This design was run with modified .lib files in place of the original ASAP7 PDK's. Gate delays, capacitances and power were changed (see the excerpt below), so these are not the results of the original ASAP7. The PDK's .lef, .gds and wire RC files are unchanged.

$ cat src/rtl/apb_poly_perimetr.sv
// ---------------------------------------------------------------------------
// apb_poly_perimetr
//
// APB slave that holds a bank of side-length registers and, on request,
// sums them into a polygon perimeter. In rectangle mode only the first two
// sides are summed and the total is doubled. The sum is built one side per
// clock in a wide accumulator. Bits that do not fit in DATA_W raise the OVF
// status flag instead of silently wrapping.
//
// Register map (byte addresses, PADDR[7:0] decoded, PADDR[1:0] ignored):
//   0x00 + 4*i  SIDE[i]  RW   i < N_SIDES
//   0x40        CTRL     WO   bit0 START (self-clearing), bit1 RECT; reads 0
//   0x44        STATUS   RO   bit0 BUSY, bit1 DONE, bit2 OVF
//   0x48        RESULT   RO
//
// Ports:
//   PCLK     in   APB clock, all state changes on the rising edge
//   PRESET   in   asynchronous active-high reset
//   PSEL     in   slave select
//   PENABLE  in   access-phase strobe
//   PWRITE   in   1 = write, 0 = read
//   PADDR    in   byte address
//   PWDATA   in   write data, bits above DATA_W ignored
//   PRDATA   out  read data, zero-extended from DATA_W
//   PREADY   out  low only while a RESULT read waits for the computation
//   PSLVERR  out  error response for bad addresses and illegal writes
// ---------------------------------------------------------------------------
module apb_poly_perimetr #(
  parameter int N_SIDES = 4,
  parameter int DATA_W  = 32
) (
  input  logic        PCLK,
  input  logic        PRESET,
  input  logic        PSEL,
  input  logic        PENABLE,
  input  logic        PWRITE,
  input  logic [31:0] PADDR,
  input  logic [31:0] PWDATA,
  output logic [31:0] PRDATA,
  output logic        PREADY,
  output logic        PSLVERR
);

  // Five spare bits cover sixteen full-scale sides, doubled in rect mode.
  localparam int ACC_W = DATA_W + 5;
  localparam int IDX_W = 5;

  localparam logic [5:0] CTRL_WORD   = 6'h10;
  localparam logic [5:0] STATUS_WORD = 6'h11;
  localparam logic [5:0] RESULT_WORD = 6'h12;

  typedef enum logic [1:0] {
    IDLE  = 2'd0,
    ACCUM = 2'd1,
    FINAL = 2'd2
  } state_t;

  state_t             state_q, state_d;
  logic [DATA_W-1:0]  side_q [N_SIDES];
  logic [DATA_W-1:0]  side_d [N_SIDES];
  logic [ACC_W-1:0]   accum_q, accum_d;
  logic [IDX_W-1:0]   index_q, index_d;
  logic               rectMode_q, rectMode_d;
  logic [DATA_W-1:0]  result_q, result_d;
  logic               done_q, done_d;
  logic               ovf_q, ovf_d;

  logic [5:0]         wordAddr;
  logic               isSide, isCtrl, isStatus, isResult, isMapped;
  logic               busy, accessPhase, stall, xferErr, wrAccept, startReq;
  logic [DATA_W-1:0]  addrSide, indexSide;
  logic [IDX_W-1:0]   lastIndex;
  logic [ACC_W-1:0]   accumFinal;
  logic               unusedAddr;

  // Only the word offset inside the low address byte selects a register.
  assign wordAddr   = PADDR[7:2];
  assign unusedAddr = ^{PADDR[31:8], PADDR[1:0]};

  generate
    if (DATA_W < 32) begin : g_unusedWdata
      logic unusedWdata;
      assign unusedWdata = ^PWDATA[31:DATA_W];
    end
  endgenerate

  assign isSide   = ({26'd0, wordAddr} < 32'(N_SIDES));
  assign isCtrl   = (wordAddr == CTRL_WORD);
  assign isStatus = (wordAddr == STATUS_WORD);
  assign isResult = (wordAddr == RESULT_WORD);
  assign isMapped = isSide | isCtrl | isStatus | isResult;

  assign busy        = (state_q != IDLE);
  assign accessPhase = PSEL & PENABLE;

  // A RESULT read issued mid-computation is held off until BUSY has dropped,
  // so the master always receives the finished value.
  assign stall  = accessPhase & ~PWRITE & isResult & busy;
  assign PREADY = ~stall;

  // Side and control registers are frozen while the sum is in flight.
  assign xferErr = ~isMapped
                 | (PWRITE & (isStatus | isResult))
                 | (PWRITE & busy & (isSide | isCtrl));

  assign PSLVERR  = accessPhase & xferErr & ~PRESET;
  assign wrAccept = accessPhase & PWRITE & ~xferErr;
  assign startReq = wrAccept & isCtrl & PWDATA[0];

  // The rectangle run stops after SIDE[1]; a full run visits every side.
  assign lastIndex  = rectMode_q ? IDX_W'(1) : IDX_W'(N_SIDES - 1);
  assign accumFinal = rectMode_q ? {accum_q[ACC_W-2:0], 1'b0} : accum_q;

  // Side register selected by the bus address and by the accumulate index.
  always_comb begin
    addrSide  = '0;
    indexSide = '0;
    for (int i = 0; i < N_SIDES; i++) begin
      if (wordAddr == 6'(i)) addrSide = side_q[i];
      if (index_q == IDX_W'(i)) indexSide = side_q[i];
    end
  end

  // Read data is driven during both APB phases of a read and is zero for
  // writes, unmapped addresses and the write-only CTRL register.
  always_comb begin
    PRDATA = '0;
    if (PSEL && !PWRITE && !PRESET) begin
      if (isSide)        PRDATA = 32'(addrSide);
      else if (isStatus) PRDATA = {29'd0, ovf_q, done_q, busy};
      else if (isResult) PRDATA = 32'(result_q);
    end
  end

  // Next-state logic: register writes plus the IDLE -> ACCUM -> FINAL walk.
  always_comb begin
    state_d    = state_q;
    side_d     = side_q;
    accum_d    = accum_q;
    index_d    = index_q;
    rectMode_d = rectMode_q;
    result_d   = result_q;
    done_d     = done_q;
    ovf_d      = ovf_q;

    for (int i = 0; i < N_SIDES; i++) begin
      if (wrAccept && isSide && (wordAddr == 6'(i))) begin
        side_d[i] = PWDATA[DATA_W-1:0];
      end
    end

    case (state_q)
      IDLE: begin
        if (startReq) begin
          state_d    = ACCUM;
          accum_d    = '0;
          index_d    = '0;
          rectMode_d = PWDATA[1];
          done_d     = 1'b0;
          ovf_d      = 1'b0;
        end
      end
      ACCUM: begin
        accum_d = accum_q + ACC_W'(indexSide);
        index_d = index_q + IDX_W'(1);
        if (index_q == lastIndex) state_d = FINAL;
      end
      FINAL: begin
        result_d = accumFinal[DATA_W-1:0];
        ovf_d    = |accumFinal[ACC_W-1:DATA_W];
        done_d   = 1'b1;
        state_d  = IDLE;
      end
      default: state_d = IDLE;
    endcase
  end

  // State registers; reset abandons any computation in progress.
  always_ff @(posedge PCLK or posedge PRESET) begin
    if (PRESET) begin
      state_q    <= IDLE;
      accum_q    <= '0;
      index_q    <= '0;
      rectMode_q <= 1'b0;
      result_q   <= '0;
      done_q     <= 1'b0;
      ovf_q      <= 1'b0;
      for (int i = 0; i < N_SIDES; i++) side_q[i] <= '0;
    end else begin
      state_q    <= state_d;
      accum_q    <= accum_d;
      index_q    <= index_d;
      rectMode_q <= rectMode_d;
      result_q   <= result_d;
      done_q     <= done_d;
      ovf_q      <= ovf_d;
      for (int i = 0; i < N_SIDES; i++) side_q[i] <= side_d[i];
    end
  end

endmodule
$ cat config.mk
export PLATFORM = asap7
export DESIGN_NAME = apb_poly_perimetr
export DESIGN_NICKNAME = d
export VERILOG_FILES = /design/src/rtl/apb_poly_perimetr.sv
export SDC_FILE = /design/constraint.sdc
export NUM_CORES = 1
export LEC_CHECK = 0
export ABC_AREA = 0
export BUFFER_PORTS_ARGS = -buffer_cell BUFx2_ASAP7_75t_R
export CAP_MARGIN = 20
export CORE_MARGIN = 0.75
export CORE_UTILIZATION = 30
export CORNER = WC
export CTS_CLUSTER_SIZE = 10
export DETAILED_ROUTE_END_ITERATION = 16
export RECOVER_POWER = 100
export REMOVE_ABC_BUFFERS = 1
export SYNTH_ARGS = -nofsm -noshare
export SYNTH_HDL_FRONTEND = slang
export SYNTH_SLANG_ARGS = --single-unit
export WC_NLDM_LIB_FILES = /design/modified/asap7sc7p5t_AO_RVT_SS_nldm_211120.lib /design/modified/asap7sc7p5t_INVBUF_RVT_SS_nldm_220122.lib /design/modified/asap7sc7p5t_OA_RVT_SS_nldm_211120.lib /design/modified/asap7sc7p5t_SIMPLE_RVT_SS_nldm_211120.lib /design/modified/asap7sc7p5t_SEQ_RVT_SS_nldm_220123.lib
$ cat constraint.sdc
# times in ps, capacitances in fF
create_clock -name PCLK -period 2880 [get_ports PCLK]
set_clock_uncertainty 10 [all_clocks]
set_input_delay 576 -clock PCLK [delete_from_list [all_inputs] [get_ports PCLK]]
set_output_delay 576 -clock PCLK [all_outputs]
set_load 1 [all_outputs]
$ cat asap7_excerpts/config.mk
# Some lines of asap7/config.mk
# The design's config.mk overrides what is set with ?=.
export DONT_USE_CELLS          = *x1p*_ASAP7* *xp*_ASAP7*
export DONT_USE_CELLS          += SDF* ICG*
export IO_PLACER_H             ?= M4
export IO_PLACER_V             ?= M5
export MIN_ROUTING_LAYER       ?= M2
export MIN_CLK_ROUTING_LAYER   ?= M4
export MAX_ROUTING_LAYER       ?= M7
$ cat asap7_excerpts/tech.lef
# Some lines of asap7/lef/asap7_tech_1x_201209.lef
LAYER M2
  TYPE ROUTING ;
  DIRECTION HORIZONTAL ;
  WIDTH 0.018 ;
  PITCH 0.045 0.036 ;
END M2
LAYER M3
  TYPE ROUTING ;
  DIRECTION VERTICAL ;
  PITCH 0.036 ;
  WIDTH 0.018 ;
END M3
LAYER M4
  TYPE ROUTING ;
  DIRECTION HORIZONTAL ;
  PITCH 0.048 ;
  WIDTH 0.024 ;
END M4
LAYER M5
  TYPE ROUTING ;
  DIRECTION VERTICAL ;
  PITCH 0.048 ;
  WIDTH 0.024 ;
END M5
LAYER M6
  TYPE ROUTING ;
  DIRECTION HORIZONTAL ;
  PITCH 0.064 ;
  WIDTH 0.032 ;
END M6
LAYER M7
  TYPE ROUTING ;
  DIRECTION VERTICAL ;
  PITCH 0.064 ;
  WIDTH 0.032 ;
  TYPE ROUTING ;
  DIRECTION VERTICAL ;
END M7
# Some lines of asap7/lef/asap7sc7p5t_28_R_1x_220121a.lef
SITE asap7sc7p5t
  CLASS CORE ;
  SIZE 0.054 BY 0.270 ;
END asap7sc7p5t
$ cat asap7_excerpts/setRC.tcl
# Some lines of asap7/setRC.tcl
# Resistance in kohm and capacitance in fF, per um of wire. Final timing uses extracted values instead.
set_layer_rc -layer M2 -resistance 4.62311E-02 -capacitance 1.84542E-01
set_layer_rc -layer M3 -resistance 3.63251E-02 -capacitance 1.53955E-01
set_layer_rc -layer M4 -resistance 2.03083E-02 -capacitance 1.89434E-01
set_layer_rc -layer M5 -resistance 1.93005E-02 -capacitance 1.71593E-01
set_layer_rc -layer M6 -resistance 1.18619E-02 -capacitance 1.76146E-01
set_layer_rc -layer M7 -resistance 1.25311E-02 -capacitance 1.47030E-01
set_wire_rc -signal -resistance 3.23151E-02 -capacitance 1.73323E-01
set_wire_rc -clock -resistance 5.13971E-02 -capacitance 1.44549E-01
$ cat asap7_excerpts/modified/cells.lib
/* modified .lib: these are not the original PDK's values */
/* An excerpt, not the whole library; the values are the modified ones that the flow read. It holds,
   for a selection of cell families, the type with the most total area after synthesis. Some cells
   of the worst setup path after layout are included. Some of that path's arcs have their delay
   table, with only the index points near the path's slews and loads. The other tables are samples,
   cut to their first index points. All files have the units and conditions of the first. Other
   cells, attributes and tables are omitted. */
/* /design/modified/asap7sc7p5t_AO_RVT_SS_nldm_211120.lib (modified) */
library (asap7sc7p5t_AO_RVT_SS_nldm_211120) {
  delay_model : table_lookup;
  capacitive_load_unit (1,ff);
  leakage_power_unit : "1pW";
  time_unit : "1ps";
  voltage_unit : "1V";
  nom_voltage : 0.63;
  lu_table_template (delay_template_7x7_x1) {
    variable_1 : input_net_transition;
    variable_2 : total_output_net_capacitance;
  }
  cell (AO21x1_ASAP7_75t_R) {
    area : 0.08748;
    leakage_power () {
      value : 1069.03;
    }
    pin (Y) {
      direction : output;
      function : "(A1 * A2) + (B)";
      timing () {
        related_pin : "A1";
        timing_sense : positive_unate;
        timing_type : combinational;
        cell_rise (delay_template_7x7_x1) {
          index_1 ("5, 10");
          index_2 ("0.72, 1.44, 2.88");
          values ( \
            "21.5868, 26.1803, 34.6433", \
            "22.6914, 27.2877, 35.7495" \
          );
        }
      }
    }
    pin (A1) {
      direction : input;
      capacitance : 0.565957;
      rise_capacitance : 0.565957;
      fall_capacitance : 0.557766;
    }
    pin (A2) {
      direction : input;
      capacitance : 0.581077;
      rise_capacitance : 0.580815;
      fall_capacitance : 0.581077;
    }
    pin (B) {
      direction : input;
      capacitance : 0.582055;
      rise_capacitance : 0.577875;
      fall_capacitance : 0.582055;
    }
  }
}
/* /design/modified/asap7sc7p5t_INVBUF_RVT_SS_nldm_220122.lib (modified) */
library (asap7sc7p5t_INVBUF_RVT_SS_nldm_211120) {
  lu_table_template (delay_template_7x7_x1) {
    variable_1 : input_net_transition;
    variable_2 : total_output_net_capacitance;
  }
  cell (BUFx2_ASAP7_75t_R) {
    area : 0.0729;
    leakage_power () {
      value : 1018.39;
    }
    pin (Y) {
      direction : output;
      function : "A";
      timing () {
        related_pin : "A";
        timing_sense : positive_unate;
        timing_type : combinational;
        cell_rise (delay_template_7x7_x1) {
          index_1 ("20, 40");
          index_2 ("1.44, 2.88, 5.76");
          values ( \
            "23.6186, 27.7846, 35.4235", \
            "28.9946, 33.1768, 40.8228" \
          );
        }
        cell_fall (delay_template_7x7_x1) {
          index_1 ("5, 10");
          index_2 ("1.44, 2.88");
          values ( \
            "21.8753, 25.5465", \
            "23.1803, 26.8398" \
          );
        }
      }
    }
    pin (A) {
      direction : input;
      capacitance : 0.491305;
      rise_capacitance : 0.491305;
      fall_capacitance : 0.491184;
    }
  }
  cell (INVx1_ASAP7_75t_R) {
    area : 0.04374;
    leakage_power () {
      value : 424.295;
    }
    pin (Y) {
      direction : output;
      function : "!A";
      timing () {
        related_pin : "A";
        timing_sense : negative_unate;
        timing_type : combinational;
        cell_rise (delay_template_7x7_x1) {
          index_1 ("10, 20");
          index_2 ("11.52, 23.04, 46.08");
          values ( \
            "58.2394, 111.219, 217.151", \
            "60.8297, 113.844, 219.619" \
          );
        }
      }
    }
    pin (A) {
      direction : input;
      capacitance : 0.607704;
      rise_capacitance : 0.607704;
      fall_capacitance : 0.607018;
    }
  }
}
/* /design/modified/asap7sc7p5t_OA_RVT_SS_nldm_211120.lib (modified) */
library (asap7sc7p5t_OA_RVT_SS_nldm_211120) {
  lu_table_template (delay_template_7x7_x1) {
    variable_1 : input_net_transition;
    variable_2 : total_output_net_capacitance;
  }
  power_lut_template (power_template_7x7_x1) {
    variable_1 : input_transition_time;
    variable_2 : total_output_net_capacitance;
  }
  cell (OA21x2_ASAP7_75t_R) {
    area : 0.10206;
    leakage_power () {
      value : 2320.98;
    }
    pin (Y) {
      direction : output;
      function : "(A1 * B) + (A2 * B)";
      timing () {
        related_pin : "A1";
        timing_sense : positive_unate;
        timing_type : combinational;
        cell_rise (delay_template_7x7_x1) {
          index_1 ("5, 10");
          index_2 ("1.44, 2.88");
          values ( \
            "36.2368, 43.1994", \
            "38.0741, 45.0463" \
          );
        }
      }
      internal_power () {
        related_pin : "B";
        when : "(!A1 * A2)";
        rise_power (power_template_7x7_x1) {
          index_1 ("5, 10, 20");
          index_2 ("1.44, 2.88, 5.76");
          values ( \
            "0.118382, 0.123583, 0.128428", \
            "0.116726, 0.121743, 0.126672", \
            "0.113929, 0.118472, 0.123394" \
          );
        }
      }
    }
    pin (A1) {
      direction : input;
      capacitance : 0.456574;
      rise_capacitance : 0.452415;
      fall_capacitance : 0.456574;
    }
    pin (A2) {
      direction : input;
      capacitance : 0.483202;
      rise_capacitance : 0.483202;
      fall_capacitance : 0.482509;
    }
    pin (B) {
      direction : input;
      capacitance : 0.473131;
      rise_capacitance : 0.473131;
      fall_capacitance : 0.467737;
    }
  }
}
/* /design/modified/asap7sc7p5t_SIMPLE_RVT_SS_nldm_211120.lib (modified) */
library (asap7sc7p5t_SIMPLE_RVT_SS_nldm_211120) {
  lu_table_template (delay_template_7x7_x1) {
    variable_1 : input_net_transition;
    variable_2 : total_output_net_capacitance;
  }
  power_lut_template (power_template_7x7_x1) {
    variable_1 : input_transition_time;
    variable_2 : total_output_net_capacitance;
  }
  cell (AND4x1_ASAP7_75t_R) {
    area : 0.10206;
    leakage_power () {
      value : 636.364;
    }
    pin (Y) {
      direction : output;
      function : "(A * B * C * D)";
      timing () {
        related_pin : "A";
        timing_sense : positive_unate;
        timing_type : combinational;
        cell_rise (delay_template_7x7_x1) {
          index_1 ("80, 160, 320");
          index_2 ("0.72, 1.44");
          values ( \
            "60.4292, 67.3334", \
            "75.1828, 82.2109", \
            "97.1275, 104.536" \
          );
        }
      }
    }
    pin (A) {
      direction : input;
      capacitance : 0.45351;
      rise_capacitance : 0.45297;
      fall_capacitance : 0.45351;
    }
    pin (B) {
      direction : input;
      capacitance : 0.418972;
      rise_capacitance : 0.418972;
      fall_capacitance : 0.411748;
    }
    pin (C) {
      direction : input;
      capacitance : 0.415993;
      rise_capacitance : 0.415993;
      fall_capacitance : 0.407514;
    }
    pin (D) {
      direction : input;
      capacitance : 0.431714;
      rise_capacitance : 0.431714;
      fall_capacitance : 0.422138;
    }
  }
  cell (MAJx2_ASAP7_75t_R) {
    area : 0.13122;
    leakage_power () {
      value : 1130.07;
    }
    pin (Y) {
      direction : output;
      function : "(A * B) + (A * C) + (B * C)";
      timing () {
        related_pin : "A";
        timing_sense : positive_unate;
        timing_type : combinational;
        cell_rise (delay_template_7x7_x1) {
          index_1 ("5, 10");
          index_2 ("1.44, 2.88, 5.76");
          values ( \
            "39.6375, 46.9994, 59.748", \
            "41.5442, 48.8856, 61.6497" \
          );
        }
      }
    }
    pin (A) {
      direction : input;
      capacitance : 0.433586;
      rise_capacitance : 0.433363;
      fall_capacitance : 0.433586;
    }
    pin (B) {
      direction : input;
      capacitance : 0.816059;
      rise_capacitance : 0.809507;
      fall_capacitance : 0.816059;
    }
    pin (C) {
      direction : input;
      capacitance : 0.688444;
      rise_capacitance : 0.688444;
      fall_capacitance : 0.687113;
    }
  }
  cell (NAND2x1_ASAP7_75t_R) {
    area : 0.08748;
    leakage_power () {
      value : 775.124;
    }
    pin (Y) {
      direction : output;
      function : "(!A) + (!B)";
      timing () {
        related_pin : "A";
        timing_sense : negative_unate;
        timing_type : combinational;
        cell_rise (delay_template_7x7_x1) {
          index_1 ("5, 10");
          index_2 ("0.72, 1.44, 2.88");
          values ( \
            "14.4924, 19.0877, 28.0847", \
            "16.0842, 20.719, 29.7534" \
          );
        }
      }
      internal_power () {
        related_pin : "B";
        rise_power (power_template_7x7_x1) {
          index_1 ("5, 10");
          index_2 ("0.72, 1.44");
          values ( \
            "0.128512, 0.132532", \
            "0.123234, 0.128267" \
          );
        }
      }
    }
    pin (A) {
      direction : input;
      capacitance : 1.03589;
      rise_capacitance : 1.03589;
      fall_capacitance : 0.99951;
    }
    pin (B) {
      direction : input;
      capacitance : 1.03538;
      rise_capacitance : 1.03527;
      fall_capacitance : 1.03538;
    }
  }
  cell (NOR2x1_ASAP7_75t_R) {
    area : 0.08748;
    leakage_power () {
      value : 689.79;
    }
    pin (Y) {
      direction : output;
      function : "(!A * !B)";
      timing () {
        related_pin : "A";
        timing_sense : negative_unate;
        timing_type : combinational;
        cell_rise (delay_template_7x7_x1) {
          index_1 ("5, 10, 20");
          index_2 ("0.72, 1.44");
          values ( \
            "11.9924, 15.9915", \
            "13.396, 17.4248", \
            "15.8259, 19.8847" \
          );
        }
      }
    }
    pin (A) {
      direction : input;
      capacitance : 0.82738;
      rise_capacitance : 0.803521;
      fall_capacitance : 0.82738;
    }
    pin (B) {
      direction : input;
      capacitance : 0.840976;
      rise_capacitance : 0.840976;
      fall_capacitance : 0.839459;
    }
  }
  cell (OR4x1_ASAP7_75t_R) {
    area : 0.10206;
    leakage_power () {
      value : 506.146;
    }
    pin (Y) {
      direction : output;
      function : "(A) + (B) + (C) + (D)";
      timing () {
        related_pin : "A";
        timing_sense : positive_unate;
        timing_type : combinational;
        cell_rise (delay_template_7x7_x1) {
          index_1 ("5, 10, 20");
          index_2 ("0.72, 1.44, 2.88");
          values ( \
            "18.7532, 23.5004, 32.5949", \
            "20.5762, 25.3243, 34.4684", \
            "24.0158, 28.7738, 37.8122" \
          );
        }
      }
    }
    pin (A) {
      direction : input;
      capacitance : 0.504129;
      rise_capacitance : 0.504129;
      fall_capacitance : 0.501565;
    }
    pin (B) {
      direction : input;
      capacitance : 0.463991;
      rise_capacitance : 0.458168;
      fall_capacitance : 0.463991;
    }
    pin (C) {
      direction : input;
      capacitance : 0.460326;
      rise_capacitance : 0.453132;
      fall_capacitance : 0.460326;
    }
    pin (D) {
      direction : input;
      capacitance : 0.477701;
      rise_capacitance : 0.468915;
      fall_capacitance : 0.477701;
    }
  }
  cell (TIEHIx1_ASAP7_75t_R) {
    area : 0.04374;
    leakage_power () {
      value : 0.86896;
    }
    pin (H) {
      direction : output;
      function : "1";
    }
  }
  cell (XNOR2x2_ASAP7_75t_R) {
    area : 0.16038;
    leakage_power () {
      value : 2919.16;
    }
    pin (Y) {
      direction : output;
      function : "(A * B) + (!A * !B)";
      timing () {
        related_pin : "A";
        timing_sense : positive_unate;
        timing_type : combinational;
        when : "B";
        cell_rise (delay_template_7x7_x1) {
          index_1 ("5, 10, 20");
          index_2 ("1.44, 2.88, 5.76");
          values ( \
            "27.0698, 32.0655, 40.6972", \
            "28.1932, 33.1907, 41.8233", \
            "30.4073, 35.3957, 44.031" \
          );
        }
      }
    }
    pin (A) {
      direction : input;
      capacitance : 0.911213;
      rise_capacitance : 0.910391;
      fall_capacitance : 0.911213;
    }
    pin (B) {
      direction : input;
      capacitance : 0.867379;
      rise_capacitance : 0.867379;
      fall_capacitance : 0.781384;
    }
  }
}
/* /design/modified/asap7sc7p5t_SEQ_RVT_SS_nldm_220123.lib (modified) */
library (asap7sc7p5t_SEQ_RVT_SS_nldm_220123) {
  lu_table_template (delay_template_7x7) {
    variable_1 : input_net_transition;
    variable_2 : total_output_net_capacitance;
  }
  power_lut_template (passive_power_template_7x1) {
    variable_1 : input_transition_time;
  }
  cell (DFFASRHQNx1_ASAP7_75t_R) {
    area : 0.37908;
    leakage_power () {
      value : 1721.89;
    }
    pin (QN) {
      direction : output;
      function : "IQN";
      timing () {
        related_pin : "CLK";
        timing_sense : non_unate;
        timing_type : rising_edge;
        cell_rise (delay_template_7x7) {
          index_1 ("5, 10, 20");
          index_2 ("0.72, 1.44");
          values ( \
            "58.8207, 65.1627", \
            "60.2574, 66.6109", \
            "63.1577, 69.5173" \
          );
        }
      }
    }
    pin (CLK) {
      direction : input;
      capacitance : 0.420963;
      rise_capacitance : 0.420963;
      fall_capacitance : 0.420394;
      internal_power () {
        when : "(!D * !RESETN * !SETN * !QN)";
        rise_power (passive_power_template_7x1) {
          index_1 ("5, 10");
          values ( \
            "0.125238, 0.124311" \
          );
        }
      }
    }
    pin (D) {
      direction : input;
      capacitance : 0.511977;
      rise_capacitance : 0.511977;
      fall_capacitance : 0.506042;
    }
    pin (RESETN) {
      direction : input;
      capacitance : 0.682904;
      rise_capacitance : 0.682904;
      fall_capacitance : 0.680034;
    }
    pin (SETN) {
      direction : input;
      capacitance : 0.995618;
      rise_capacitance : 0.995618;
      fall_capacitance : 0.995123;
    }
    ff (IQN,IQNN) {
      clear : "!SETN";
      clocked_on : "CLK";
      next_state : "!D";
      preset : "!RESETN";
    }
  }
}
# results with the modified .lib
### The excerpt's cells in the synthesized netlist

Instances and area:

| cell | count | total area (sq um) |
|---|---|---|
| DFFASRHQNx1 | 207 | 78.470 |
| OA21x2 | 176 | 17.963 |
| NAND2x1 | 174 | 15.222 |
| BUFx2 | 118 | 8.602 |
| OR4x1 | 75 | 7.654 |
| XNOR2x2 | 41 | 6.576 |
| AO21x1 | 75 | 6.561 |
| INVx1 | 80 | 3.499 |
| MAJx2 | 26 | 3.412 |
| AND4x1 | 31 | 3.164 |
| NOR2x1 | 10 | 0.875 |
| TIEHIx1 | 1 | 0.044 |
| types not in the excerpt (24) | 415 | 48.799 |
| all cells | 1,429 | 200.840 |

### Slew, load and delay along the final worst setup path

Extracted parasitics: loads include the wires, and delays are computed at the effective capacitance, not at the whole load.

| launch | value |
|---|---|
| path type | input-to-output |
| input arrival | 576.0 ps |

Arcs:

| cell | pins | edge in and out | wire delay to the input (ps) | input transition (ps) | load capacitance (fF) | cell delay (ps) |
|---|---|---|---|---|---|---|
| BUFx2 | A to Y | fall to fall | 0.0 | 0.1 | 1.29 | 20.2 |
| INVx1 | A to Y | fall to rise | 0.1 | 11.1 | 48.17 | 208.7 |
| AND4x1 | A to Y | rise to rise | 1.0 | 540.2 | 0.60 | 126.0 |
| BUFx2 | A to Y | rise to rise | 0.0 | 35.5 | 1.19 | 27.0 |

| at the end point | value |
|---|---|
| data arrival time | 959.2 ps |
| data required time | 2,294.0 ps |
| slack | 1,334.8 ps |

# results with the modified .lib
==> key figures <==
Global routing
  – Remaining global-route overflow: 0
  – Vias in the first global route: 13700
  – First-pass GRT wire length: 7.73 mm
  – Maximum number of pins on one net before global-route repair: 95
  – Overall routing resource usage: 7.91%

Timing
  – Post-layout min period: 1545 ps
  – Post-route setup TNS: 0 ps
  – Worst hold slack: 59.8 ps
  – Slew margin rel.: -72.0%
  – Maximum clock frequency: 647 MHz
  – Least-Margin Pin Slew: 550 ps
  – Final Slew Violations: 343
  – RSZ-0062 raised after global routing: false
  – Final hold vios: 0
  – Setup Viol. Count Final: 0
  – Final period utilization: 53.7%
  – Setup ws final: 1335 ps

Critical path
  – Top fanout value on the critical path: 56
  – Worst EP arrival: 959 ps
  – Crit path buffers/inverters: 3
  – Required time of the critical path: 2294 ps
  – Slowest stage delay, CP: 209 ps
  – CP endpoint kind: primary output
  – CP Class: input port to primary output
  – Critical Path Start Type: input port
  – CP dominant cell by count: BUFx2
  – Crit path cell chain: BUFx2 -> INVx1 -> AND4x1 -> BUFx2
  – Slowest stage cell, crit path: INVx1
  – Critical path's top delay family: buffers and inverters

Place
  – Number of port buffers: 76
  – HPWL Detailed: 3.28 mm
  – Pre-CTS setup slack: 1352 ps
  – Gpl congestion: 0.570
  – Placed instance count: 1855

Floorplanning
  – Die area: 749 um^2
  – Die height: 27.4 um
  – I/O Pins: 103
  – Die Width: 27.4 um
  – Num rows: 95
  – Initial core utilization: 30.3%
  – Core Region: 663 um^2

Synth
  – Yosys warns: 1
  – Synthesized area: 201 um^2
  – Netlist cell types: 36
  – Ranking of synthesized cells by area: DFFASRHQNx1, OA21x2, NAND2x1, BUFx2, OR4x1
  – Yosys reg bits: 207
  – Synth top area share: 39.1%
  – Largest area contributor in the netlist: DFFASRHQNx1
  – Cells after Synth: 1429
  – Sequential fraction of the synthesis area: 39.1%
  – Avg Cell Area, Syn: 0.141 um^2

Detailed routing
  – Routed len/inst: 2.71 um
  – Detailed Routing Iterations Pass 1: 4
  – DRC viols: 0
  – DR iter-0 viols: 334
  – Final ANT Viol Nets: 0
  – Vias per cell: 8.14
  – Drt total wl: 5.10 mm
  – Detailed-route via count: 15300

Final layout
  – Antenna diodes: 0
  – Final cell count without fillers: 1881
  – Area delta synth->final: 11.2%
  – Layout cell share with drive strength beyond 1: 35.7%
  – Seq. cell area: 78.5 um^2
  – Nets: 1713
  – Layout fillers: 3209
  – Area of the multi-input gates: 110 um^2

Clock tree
  – Clk Latency, worst-skew pair: 101 ps
  – # clock sinks: 207
  – Post-CTS Hold Buffers: 0
  – Num CTS Buffers: 24
  – Post-CTS sizing: 0
  – Clock buffer depth: 3
  – Root Driver: BUFx8
  – Post-CTS Setup Repair Bufs: 0
  – TritonCTS clock tree: built
  – Worst-path clk slew: 13 ps
  – CTS H-tree depth: 1

Status
  – Failing checks: capacitance limit, slew limit
  – Status: finished with violations

Job
  – Max_cap viols: 1

Power
  – PwrDens: 668 nW/um^2
  – Maximum vdd drop: 0.364 mV
  – Lkg Pwr: 1750 nW

Min path
  – HP Class: flop to flop
## synthesized netlist by cell type (all sizes together)
library cell  number
BUF              119
XNOR2             42
FA                 1
OAI22              7
NOR2              10
OR2               62
AND3              16
AO221              5
MAJ               26
NAND3              6
OA222             37
AND2              25
OA211             38
AOI21             34
OA22              32
DFFASRHQN        207
AO211              3
NOR3               1
XOR2              14
OAI21             21
INV               80
AO21              75
AND5               6
NAND2            174
TIEHI              1
AND4              32
OR3               57
OR4               75
OA31               2
AO32              12
OA21             176
AOI22              1
OR5               32
## worst paths after layout
kind	startpoint	to	slack (ps)	cells past startpoint
max	PRESET	PSLVERR	1335	4
min reg2reg	done_q	done_q	60	1
max in group asynchronous	PRESET	side_q[19]	1651	4
max reg2reg	index_q[1]	accum_q[29]	1796	13
min	done_q	done_q	60	1
min in group asynchronous	PRESET	side_q[32]	615	2
## metrics by stage
stage                     area (um^2)  utilization, %  total power [mW]
after floorplan                   201               -            0.0830
after global placement            216            32.6            0.0900
after detailed placement          216            32.6            0.0903
after CTS                         224            33.7             0.149
after global routing              223            33.7             0.155
final                             223            33.7             0.149
## registers in the layout, summed over array words and instances, names as in the netlist
signal and count:
side_q 128, accum_q 37, result_q 32, index_q 5
state_q 2, done_q 1, ovf_q 1, rectMode_q 1
## cell usage in the layout (no fill, tap or decap), types with 21 or more instances in the layout
cell         Yosys  layout
OA211x2         38      38
MAJx2           26      26
XNOR2x2         41      41
OR4x1           75      75
BUFx2          118      88
AND4x1          31      31
OA222x2         37      37
TIEHIx1          1     207
OA21x2         176     176
OR3x1           57      57
AOI21x1         34      34
OR5x1           32      32
OAI21x1         21      21
OA22x2          32      32
AND2x2          25      25
BUFx16f          0      22
OR2x2           62      62
AO21x1          75      75
DFFASRHQNx1    207     207
NAND2x1        174     174
INVx1           80      78
## final cells by class
class	instances	area share, %
inverters	80	1.58
tie cells	207	4.05
flip-flops and latches	207	35.1
clock inverters	1	0.0261
repair buffers	101	3.38
clock buffers	25	3.39
well taps	238	3.11
multi-input cells	1022	49.3
## power breakdown
part | internal, mW | switching, mW
Sequential | 0.0385 | 0.00729
Clock | 0.0325 | 0.0259
Combinational | 0.0184 | 0.0247
Total | 0.0894 | 0.0579
## kinds of logic after synthesis
logic type	count (synthesis)	synth area share [%]
AND/OR/NAND/NOR	496	23.2
AO/OA/AOI/OAI	443	25.4
flip-flops	207	39.1
buffers and inverters	199	6.07
XOR/XNOR	56	4.48
adder cells (fa/ha/maj)	27	1.80
other	1	0.0218
## layer usage
layer  global-route usage [%]  vias to the layer above  routed length, um
M2                       18.8                     8843               1950
M7                          0                        -                  0
M1                          -                     5408                  -
M5                       1.29                        0                124
M4                       1.61                      104                462
M6                          0                        0                  0
M3                       16.6                      962               2560
No activity file was read; power rests on OpenSTA's default activity.
